<file path="src/rtl/pc_target_table.sv">
`default_nettype none
// ============================================================================
// Module   : pc_target_table
// Brief    : Multi-bank branch-target table with registered lookup, write-
//            through bypass and a sequential per-bank clear engine.
// Revision : 1.0 - initial release
// ============================================================================
module pc_target_table #(
    parameter  int D     = 12,
    parameter  int A     = 5,
    parameter  int BANKS = 2,
    localparam int B     = (BANKS > 1) ? $clog2(BANKS) : 1
) (
    input  logic         Clk,
    input  logic         Reset,
    input  logic         rd_en,
    input  logic [B-1:0] bank_sel,
    input  logic [A-1:0] addr,
    output logic [D-1:0] target,
    output logic         rd_valid,
    output logic         hit,
    input  logic         wr_en,
    input  logic [B-1:0] wr_bank,
    input  logic [A-1:0] wr_addr,
    input  logic [D-1:0] wr_data,
    output logic         wr_err,
    input  logic         clr_req,
    input  logic [B-1:0] clr_bank,
    output logic         busy,
    output logic         clr_done
);

    localparam int           DEPTH    = 2**A;
    localparam logic [A-1:0] LAST_IDX = {A{1'b1}};

    typedef enum logic [0:0] {
        ST_IDLE  = 1'b0,
        ST_CLEAR = 1'b1
    } state_t;

    state_t         state_q, state_d;
    logic [B-1:0]   clr_bank_q, clr_bank_d;
    logic [A-1:0]   cnt_q, cnt_d;

    logic [D-1:0]     mem_q   [0:BANKS-1][0:DEPTH-1];
    logic [DEPTH-1:0] valid_q [0:BANKS-1];

    logic [D-1:0]   target_q;
    logic           rd_valid_q;
    logic           hit_q;
    logic           wr_err_q;

    logic           rd_bank_ok, wr_bank_ok, clr_bank_ok;
    logic           wr_blocked, wr_ok, wr_rej;
    logic           rd_hit_d;
    logic [D-1:0]   rd_data_d;

    // Bank indices can only exceed BANKS when BANKS is not a power of two.
    generate
        if (BANKS == 2**B) begin : g_pow2_banks
            assign rd_bank_ok  = 1'b1;
            assign wr_bank_ok  = 1'b1;
            assign clr_bank_ok = 1'b1;
        end else begin : g_npow2_banks
            assign rd_bank_ok  = (32'(bank_sel) < BANKS);
            assign wr_bank_ok  = (32'(wr_bank)  < BANKS);
            assign clr_bank_ok = (32'(clr_bank) < BANKS);
        end
    endgenerate

    always_comb begin
        state_d    = state_q;
        clr_bank_d = clr_bank_q;
        cnt_d      = cnt_q;
        busy       = 1'b0;
        clr_done   = 1'b0;
        case (state_q)
            ST_IDLE: begin
                if (clr_req && clr_bank_ok) begin
                    state_d    = ST_CLEAR;
                    clr_bank_d = clr_bank;
                    cnt_d      = '0;
                end
            end
            ST_CLEAR: begin
                busy  = 1'b1;
                cnt_d = cnt_q + 1'b1;
                if (cnt_q == LAST_IDX) begin
                    clr_done = 1'b1;
                    state_d  = ST_IDLE;
                end
            end
            default: state_d = ST_IDLE;
        endcase
    end

    // Index 0 is reserved: such writes vanish without raising an error.
    assign wr_blocked = (state_q == ST_CLEAR) && (wr_bank == clr_bank_q);
    assign wr_ok      = wr_en && wr_bank_ok && (wr_addr != '0) && !wr_blocked;
    assign wr_rej     = wr_en && (wr_addr != '0) && (!wr_bank_ok || wr_blocked);

    always_comb begin
        rd_hit_d  = 1'b0;
        rd_data_d = '0;
        if (wr_ok && (wr_bank == bank_sel) && (wr_addr == addr)) begin
            rd_hit_d  = 1'b1;
            rd_data_d = wr_data;
        end else if (rd_bank_ok && valid_q[bank_sel][addr]) begin
            rd_hit_d  = 1'b1;
            rd_data_d = mem_q[bank_sel][addr];
        end
    end

    always_ff @(posedge Clk) begin
        if (Reset) begin
            state_q    <= ST_IDLE;
            clr_bank_q <= '0;
            cnt_q      <= '0;
            target_q   <= '0;
            rd_valid_q <= 1'b0;
            hit_q      <= 1'b0;
            wr_err_q   <= 1'b0;
            for (int b = 0; b < BANKS; b++) begin
                valid_q[b] <= '0;
            end
        end else begin
            state_q    <= state_d;
            clr_bank_q <= clr_bank_d;
            cnt_q      <= cnt_d;
            rd_valid_q <= rd_en;
            hit_q      <= rd_en && rd_hit_d;
            target_q   <= rd_en ? rd_data_d : '0;
            wr_err_q   <= wr_rej;
            // Writes never target the bank under sweep, so these cannot collide.
            if (busy) begin
                valid_q[clr_bank_q][cnt_q] <= 1'b0;
            end
            if (wr_ok) begin
                valid_q[wr_bank][wr_addr] <= 1'b1;
            end
        end
    end

    always_ff @(posedge Clk) begin
        if (wr_ok) begin
            mem_q[wr_bank][wr_addr] <= wr_data;
        end
    end

    assign target   = target_q;
    assign rd_valid = rd_valid_q;
    assign hit      = hit_q;
    assign wr_err   = wr_err_q;

endmodule
`default_nettype wire

</file>
<file path="config.mk">
export PLATFORM = ihp-sg13g2
export DESIGN_NAME = pc_target_table
export DESIGN_NICKNAME = d
export VERILOG_FILES = /design/src/rtl/pc_target_table.sv
export SDC_FILE = /design/constraint.sdc
export NUM_CORES = 1
export LEC_CHECK = 0
export BUFFER_PORTS_ARGS = -buffer_cell sg13g2_buf_2
export CAP_MARGIN = 20
export CORE_UTILIZATION = 55
export DETAILED_ROUTE_END_ITERATION = 10
export GPL_ROUTABILITY_DRIVEN = 0
export PLACE_DENSITY = 0.74
export SYNTH_ARGS = -nofsm -noshare
export SYNTH_HDL_FRONTEND = slang
export SYNTH_SLANG_ARGS = --single-unit
export TNS_END_PERCENT = 1
</file>
<file path="constraint.sdc">
create_clock -name Clk -period 1.89 [get_ports Clk]
set_input_delay 0.189 -clock Clk [delete_from_list [all_inputs] [get_ports Clk]]
set_output_delay 0.189 -clock Clk [all_outputs]
set_load 0.005 [all_outputs]
</file>
==> flow_summary.ini, run 1 <==
[critical_path]
critPathBufInv = 3
r2r_end = mem_q[0][235]
worstSetupPathType = register to register
cpPeakStageDelay_ns = 0.27
crit_path_end_kind = register
cp_cell_sequence = xnor2_1, a221oi_1, buf_1, nand2b_2, nor3_2, buf_2, nand2_2, buf_2, mux2_1
cp-start-kind = register
reg2reg_slack_ns = 0.16
crit_start = clr_bank_q
worstPathArrival_ns = 1.97
path_common_cell = buf_2
cp_slowest_cell = dfrbpq_1
cp_top_family = buffers and inverters
endpoint = mem_q[0][235]
path_depth = 9
rr_worst_depth = 9
cp.required_ns = 2.12
cp_max_fo = 8
reg2reg_from = clr_bank_q

[global_route]
globalRouteTotalUtil = 0.123
grt_pass1_wl_um = 223000
antenna_found_initial = 1
grt_overflow = 0
grt_start_max_net_pins = 17
grt_pass1_vias = 26765

[die]
die_y_um = 402
dieArea_mm2 = 0.161
nWellTaps = 0
die_w_um = 402
ios = 47
row_count = 96
core_mm2 = 0.133
initial_core_util = 0.556

[drt]
drt-initial-drc-count = 1588
avgRoutedWirePerCell_um = 39.1
vias = 24846
firstDrtPassIters = 5
ant_nets = 0
routed_wl_um = 153000
wl_metal2_um = 78300
drc = 0
wl_metal4_um = 7330
wl_metal3_um = 66800
vias_per_cell = 6.37

[worst_hold_path]
hp-class = input port to register

[timing]
setup_tns_ns = 0
drv_fanout = 1
hold_viol_final = 0
rsz0062_at_grt = false
period_share = 0.917
relSlewSlack = 0.825
clock.fmax_mhz = 577
worst_slack_ns = 0.156
report.final.slew_viol_count = 0
setup_viol = 0
tightest_slew_ns = 0.439
period_needed_ns = 1.73
clock_skew_ns = 0.0169
hold_ws_ns = 0.0722

[clock_tree]
clockBufferDepth = 3
cts_tree = built
cts.sinks = 830
numCtsBuffers = 121
htreeDepth = 4
clk_pin_slew_ns = 0.02
postCtsSetupBuffers = 0
clock_latency_ns = 0.37
cts_root_buf = buf_16

[synth]
synth_seq_cells = 830
syn_avg_cell_area_um2 = 26.6
ys_types = 40
synth_cells = 2777
ys.flop_type = dfrbpq_1
netlist_area_mm2 = 0.0739
yosysWarnings = 3
ys_seq_area_frac = 0.550

[placed_design]
io_buffer_count = 46
pre_cts_ws_ns = -0.176
place_area_mm2 = 0.0792
hpwlAfterDp_um = 119000

[pwr]
leakage_nw = 3630
power.density_mw_per_mm2 = 539
max-vdd-ir-drop_v = 0.0131

[cells_and_area]
num_antenna_cells = 0
nets = 3926
finalInstanceArea_mm2 = 0.0851
drive_gt1_frac = 0.115
area.growth.synth_to_final_pct = 15.2

[status]
outcome = finished with violations
failed_checks = max-fanout violations

[run]
max_cap_viol_count = 0
## worst register-to-register path, stage delays in order (launching register included)
cell      delay (ns)
dfrbpq_1        0.27
xnor2_1         0.13
a221oi_1        0.15
buf_1           0.14
nand2b_2        0.12
nor3_2          0.12
buf_2           0.19
nand2_2         0.13
buf_2           0.20
mux2_1          0.17
## area by class of cell
class,instances,area (µm²)
Multi-Input combinational cell,1573,27300
Fill cell,5925,47800
Sequential cell,830,40700
Inverter,19,111
Clock inverter,1,7.26
Tie cell,830,6020
Timing Repair Buffer,521,5230
Clock buffer,129,5850
## per-stage QoR
stage	cells	util	power, mW
2_1_floorplan	3606	-	29.7
3_3_place_gp	3772	0.596	30.6
3_5_place_dp	3772	0.596	30.8
4_1_cts	3903	0.640	45.8
5_1_grt	3903	0.641	46.9
6_report	3903	0.641	45.9
## power by group
| part | internal [mW] | switching [mW] |
|---|---|---|
| registers | 26.5 | 0.713 |
| logic | 1.97 | 1.58 |
| clock network | 9.90 | 5.24 |
## cells by family after synthesis
family          after synthesis  share of synthesized area
compound gates              255                     0.0335
mux                         995                      0.294
simple gates                316                     0.0400
buf+inv                     373                     0.0808
xor+xnor                      7                    0.00138
flops                       830                      0.550
other cells                   1                  0.0000982
## registers in the layout, indices dropped and copies added, names as in the netlist
name        cells
mem_q         744
valid_q        64
target         12
cnt_q           5
clr_bank_q      1
hit             1
rd_valid        1
state_q         1
wr_err          1
## cell usage after synthesis (3+ instances only)
master | count | area share
nand4_1 | 5 | 0.00074
o21ai_1 | 109 | 0.013
nand2_1 | 36 | 0.0035
buf_2 | 24 | 0.0029
nand3b_1 | 11 | 0.0019
dfrbpq_1 | 830 | 0.55
nor4_1 | 10 | 0.0015
nand2b_1 | 26 | 0.0032
a221oi_1 | 14 | 0.0028
buf_8 | 91 | 0.029
buf_4 | 80 | 0.016
nor3_2 | 3 | 0.00066
a21o_1 | 3 | 0.00052
and3_1 | 5 | 0.00086
inv_1 | 17 | 0.0013
a22oi_1 | 41 | 0.0060
xor2_1 | 4 | 0.00079
nor2_1 | 64 | 0.0063
nor3_1 | 13 | 0.0016
nand3_1 | 20 | 0.0025
nor2b_1 | 23 | 0.0028
nor2_2 | 6 | 0.00088
a21oi_1 | 88 | 0.011
and2_1 | 11 | 0.0014
mux2_1 | 811 | 0.20
nand2_2 | 64 | 0.0094
or2_1 | 13 | 0.0016
xnor2_1 | 3 | 0.00059
buf_16 | 31 | 0.019
buf_1 | 128 | 0.013
mux4_1 | 184 | 0.095
## worst min-delay path by stage
stage | start | end | slack, ns | depth (start not counted)
final | wr_data[5] | mem_q[1][5] | 0.07 | 2
after global routing | wr_data[5] | mem_q[1][5] | 0.01 | 2
after CTS | wr_data[5] | mem_q[1][5] | 0.02 | 2
after detailed placement | valid_q[1][0] | valid_q[1][0] | 0.28 | 2
after global placement | valid_q[1][0] | valid_q[1][0] | 0.27 | 2
after floorplan | valid_q[1][0] | valid_q[1][0] | 0.25 | 2
## per-layer routing
| layer | vias to the layer above | track usage | part of all wire |
|---|---|---|---|
| Metal3 | 709 | 0.195 | 0.44 |
| Metal2 | 11826 | 0.294 | 0.51 |
| Metal5 | - | 0 | 0.00085 |
| Metal1 | 12284 | - | - |
| Metal4 | 27 | 0.0111 | 0.048 |
## placed cells by master (no fill, tap or decap), drive strengths merged, types with 4 or more instances in the layout
master / count
and3: 5
nor2b: 24
a22oi: 41
or2: 13
nand3: 20
nand2b: 27
tiehi: 830
and2: 11
o21ai: 109
mux2: 811
inv: 20
a21oi: 88
buf: 649
mux4: 184
nor2: 70
nand4: 5
a221oi: 14
nand3b: 11
nand2: 100
nor4: 11
xor2: 4
nor3: 16
dfrbpq: 830
## timing repair
action                                  CTS  global route
hold endpoints to repair                  1             0
hold buffers                              1             0
endpoints found under the setup margin    0            17
resized for setup                         0             6
Power figures use the tool's default switching activity.
==> run 2, diff against run 1 <==
Settings changed: CELL_PAD_IN_SITES_DETAIL_PLACEMENT set to 2, CELL_PAD_IN_SITES_GLOBAL_PLACEMENT set to 2, CORE_UTILIZATION 55 to 48, PLACE_DENSITY 0.74 to not set, PLACE_DENSITY_LB_ADDON set to 0.1.
==> flow_summary.ini, run 2 (synthesis gave the netlist of run 1 again) <==
[global_route]
grt_start_max_net_pins = 17
grt_overflow = 0
globalRouteTotalUtil = 0.125
grt_pass1_wl_um = 253000
grt_pass1_vias = 27875
antenna_found_initial = 0

[die]
core_mm2 = 0.152
row_count = 103
die_y_um = 427
dieArea_mm2 = 0.183
ios = 47
initial_core_util = 0.485
nWellTaps = 0
die_w_um = 427

[cells_and_area]
num_antenna_cells = 0
drive_gt1_frac = 0.114
nets = 3940
final_util = 0.559
area.growth.synth_to_final_pct = 15.5
regMostFlops = mem_q
final_cell_mix = dfrbpq_1 (830), tiehi (830), mux2_1 (811)
stdcell_count = 3917
largest_reg_flops = 744

[clock_tree]
clk_pin_slew_ns = 0.03
numCtsBuffers = 121
htreeDepth = 4
cts_tree = built
postCtsSetupBuffers = 0
post_cts_resized = 0
cts_root_buf = buf_16
cts.sinks = 830
clockBufferDepth = 3
clock_latency_ns = 0.36
cts_hold_buffers = 1

[timing]
period_needed_ns = 1.73
clock_skew_ns = 0.00660
setup_tns_ns = 0
rsz0062_at_grt = false
tightest_slew_ns = 0.614
period_share = 0.917
report.final.slew_viol_count = 0
setup_viol = 0
drv_fanout = 1
clock.fmax_mhz = 577
hold_viol_final = 0
relSlewSlack = 0.755

[critical_path]
cp_cell_sequence = xnor2_1, a221oi_1, buf_1, nand2_2, nor2_2, buf_8, nand2_2, buf_2, mux2_1
reg2reg_from = clr_bank_q
cp_max_fo = 8
endpoint = mem_q[1][147]
rr_worst_depth = 9
crit_path_end_kind = register
crit_start = clr_bank_q
cp.required_ns = 2.13
cpPeakStageDelay_ns = 0.27
worstSetupPathType = register to register
path_common_cell = nand2_2
r2r_end = mem_q[1][147]
reg2reg_slack_ns = 0.16
worstPathArrival_ns = 1.97
cp-start-kind = register
cp_slowest_cell = dfrbpq_1

[placed_design]
hpwlAfterDp_um = 137000
io_buffer_count = 46
dp.cells = 3786

[status]
outcome = finished with violations
failed_checks = max-fanout violations

[pwr]
comb_power_share = 0.080
intPower_mw = 38.3
pwr-share-clk = 0.331
leakage_nw = 4750
p_switching_mw = 7.78
p_sw_frac = 0.169
p_total_mw = 46.1
seqPwrFrac = 0.590
max-vdd-ir-drop_v = 0.0139
power.density_mw_per_mm2 = 541

[run]
max_cap_viol_count = 0

[drt]
vias_per_cell = 6.38
drc = 0
ant_nets = 0
avgRoutedWirePerCell_um = 45.2
wl_metal2_um = 95900
vias = 24984
wl_metal3_um = 77500
routed_wl_um = 177000
route.top_layer_used = Metal5
drt-initial-drc-count = 1238
firstDrtPassIters = 5
wl_metal4_um = 3620

[worst_hold_path]
hp-class = input port to register
-- run 2: changes by cell type in the layout (fill, tap and decap cells not counted), sizes merged --
cell,delta
buf,+14
-- run 2: area by class of cell --
cell class / instances / area (µm²)
Clock inverter: 1 / 7.26
Tie cell: 830 / 6020
Fill cell: 8149 / 67200
Timing Repair Buffer: 535 / 5400
Multi-Input combinational cell: 1573 / 27300
Sequential cell: 830 / 40700
Clock buffer: 129 / 5850
Inverter: 19 / 111
-- run 2: critical path: cells and delay by family, from the launching register on --
family	cells	cell delay [ns]
compound gates	1	0.14
simple gates	3	0.42
mux	1	0.16
buf+inv	3	0.49
flops	1	0.27
xor+xnor	1	0.13
-- run 2: worst min-delay path by stage --
stage                              from       endpoint  slack, ns  cells past startpoint
after floorplan           valid_q[1][0]  valid_q[1][0]       0.25                      2
after global routing         wr_data[8]  mem_q[1][284]       0.04                      2
after CTS                    wr_data[8]  mem_q[0][284]       0.03                      2
after global placement    valid_q[1][0]  valid_q[1][0]       0.27                      2
final                        wr_data[8]  mem_q[0][284]       0.09                      2
after detailed placement  valid_q[0][0]  valid_q[0][0]       0.27                      2
-- run 2: metal layers --
| metal | GRT usage | vias to the layer above |
|---|---|---|
| Metal1 | - | 12343 |
| Metal2 | 0.309 | 12253 |
| Metal3 | 0.197 | 382 |
| Metal4 | 0.00286 | 6 |
| Metal5 | 0 | - |
-- run 2: power by group through the flow --
stage	sequential, mW	combinational [mW]	clock (mW)
3_3_place_gp	27.3	3.49	0
4_1_cts	27.2	3.64	15.3
3_5_place_dp	27.4	3.60	0
2_1_floorplan	27.0	2.65	0
6_report	27.2	3.67	15.2
5_1_grt	27.3	3.96	15.9
-- run 2: metrics by stage --
step,hold slack [ns],setup WS [ns],instance area [µm²]
final,0.0897,0.158,85300
after global routing,0.0427,0.0324,85300
after CTS,0.0348,0.167,85300
after detailed placement,0.274,-0.151,79400
after global placement,0.265,-0.157,79400
after floorplan,0.254,0.497,79900
==> run 3, diff against run 2 <==
Settings changed: ABC_AREA set to 1, CORE_UTILIZATION 48 to 43.
==> flow_summary.ini, run 3 <==
[die]
nWellTaps = 0
die_y_um = 467
ios = 47
row_count = 113
initial_core_util = 0.435
dieArea_mm2 = 0.218
core_mm2 = 0.184
die_w_um = 467

[drt]
avgRoutedWirePerCell_um = 33.8
vias_per_cell = 5.85
ant_nets = 0
routed_wl_um = 215000
firstDrtPassIters = 5
vias = 37211
drt-initial-drc-count = 2022
drc = 0

[timing]
relSlewSlack = 0.788
hold_ws_ns = 0.157
tightest_slew_ns = 0.531
rsz0062_at_grt = false
clock_skew_ns = 0.0133
clock.fmax_mhz = 562
period_share = 0.941
period_needed_ns = 1.78
setup_viol = 0
report.final.slew_viol_count = 0
hold_viol_final = 0
drv_fanout = 1

[placed_design]
hpwlAfterDp_um = 166000
io_buffer_count = 46

[synth]
yosys-top-cells-area = dfrbpq_1 (51%), nand2_1 (11%), o21ai_1 (10%)
ys_seq_area_frac = 0.508
yosys.area.top_type = dfrbpq_1
netlist_area_mm2 = 0.0801
synth_seq_cells = 830
synth_commonest_cells = nand2_1 (1184), o21ai_1 (901), dfrbpq_1 (830)
ys_types = 31
ys.flop_type = dfrbpq_1
synth_cells = 4964
syn_avg_cell_area_um2 = 16.1
yosysWarnings = 3
synth.most_common_cell = nand2_1
yosys.area.top_type_share = 0.508

[global_route]
grt_start_max_net_pins = 17
grt_pass1_vias = 39945
globalRouteTotalUtil = 0.127
grt_pass1_wl_um = 317000
grt_overflow = 0
antenna_found_initial = 3

[pwr]
power.density_mw_per_mm2 = 503
p_total_mw = 46.5
max-vdd-ir-drop_v = 0.0663
leakage_nw = 6070

[critical_path]
cpPeakStageDelay_ns = 0.29
cp-start-kind = register
critPathBufInv = 4
cp.required_ns = 2.12
crit_path_end_kind = register
worstPathArrival_ns = 2.00
cp_top_family = buffers and inverters
worstSetupPathType = register to register
cp_slowest_cell = buf_1
cp_cell_sequence = o21ai_1, a21oi_2, nor2_2, inv_4, nor3_2, buf_1, nand3_1, buf_4, buf_4, o21ai_1
cp_max_fo = 8

[clock_tree]
numCtsBuffers = 121
clk_pin_slew_ns = 0.03
cts_root_buf = buf_16
clock_latency_ns = 0.37
cts.sinks = 830
clockBufferDepth = 3
cts_tree = built
htreeDepth = 4

[cells_and_area]
largest_reg_flops = 744
drive_gt1_frac = 0.123
multi_input_area_mm2 = 0.0295
nets = 6383
final_cell_mix = nand2_1 (1184), o21ai_1 (901), dfrbpq_1 (830), tiehi (830), nand3_1 (581)
nFillCells = 11891
area.growth.synth_to_final_pct = 15.5
regMostFlops = mem_q
seqCellArea_mm2 = 0.0407
layout_commonest_cell = nand2_1
num_antenna_cells = 0

[worst_hold_path]
hp-class = input port to register

[run]
max_cap_viol_count = 0

[status]
failed_checks = max-fanout violations
outcome = finished with violations
run 3: changes by cell type in the layout (fill, tap and decap cells not counted), moves of 72 or more:
cell	before	now
inv_1	17	196
buf_1	297	536
mux2_1	811	0
nand2_1	36	1184
nand3_1	20	581
a21oi_1	88	188
mux4_1	184	0
nand2b_1	26	172
buf_2	137	209
o21ai_1	109	901
nand2_2	64	212
run 3: tightest hold or removal path, delay by kind of cell:
kind            cells  cell delay (ns)
simple gates        1             0.14
compound gates      1             0.06
buf+inv             1             0.10
run 3: path summary, 6_finish.rpt:
kind	from	endpoint	slack, ns	depth (start not counted)
max	state_q	mem_q[0][176]	0.11	10
min	rd_en	target[1]	0.16	3
max reg2reg	state_q	mem_q[0][176]	0.11	10
min reg2reg	mem_q[1][230]	mem_q[1][230]	0.29	2
run 3: cells by family after synthesis:
kind of cell,Yosys count,synth area share
flops,830,0.508
xor+xnor,3,0.000544
other cells,1,0.0000906
simple gates,2300,0.239
compound gates,1124,0.130
buf+inv,706,0.123
run 3: power by group:
group | total (mW) | internal [mW] | switching, mW
Combinational | 4.01 | 1.54 | 2.47
Clock | 15.4 | 9.90 | 5.50
Sequential | 27.1 | 26.4 | 0.736
Total | 46.5 | 37.8 | 8.71
run 3: metal layers:
metal	track usage	vias up	routed length, µm
Metal5	0	-	26
Metal4	0.000877	6	4740
Metal3	0.197	543	91400
Metal2	0.322	17706	119000
Metal1	-	18956	-
run 3: what timing repair did:
item                                    4_1_cts  5_1_grt
setup buffers                                 0        2
resized for setup                             0        1
hold buffers                                 14        0
hold endpoints to repair                     15        0
endpoints found under the setup margin        0       13
run 3: stage by stage:
stage                     cell area (µm²)  utilization  setup TNS [ns]  std cells  setup WS (ns)
final                               92500        0.502               0       6360          0.112
after global routing                92500        0.502               0       6360         0.0277
after CTS                           92500        0.502               0       6358         0.0443
after detailed placement            86400        0.469          -0.871       6214         -0.127
after global placement              86400        0.469          -0.187       6212        -0.0793
after floorplan                     86100            -               0       5793          0.594
run 3: layout make-up:
type,instances,area share
Sequential cell,830,0.440
Multi-Input combinational cell,3427,0.319
Timing Repair Buffer,937,0.100
Tie cell,830,0.0651
Clock buffer,129,0.0633
Inverter,206,0.0126
Clock inverter,1,0.0000785
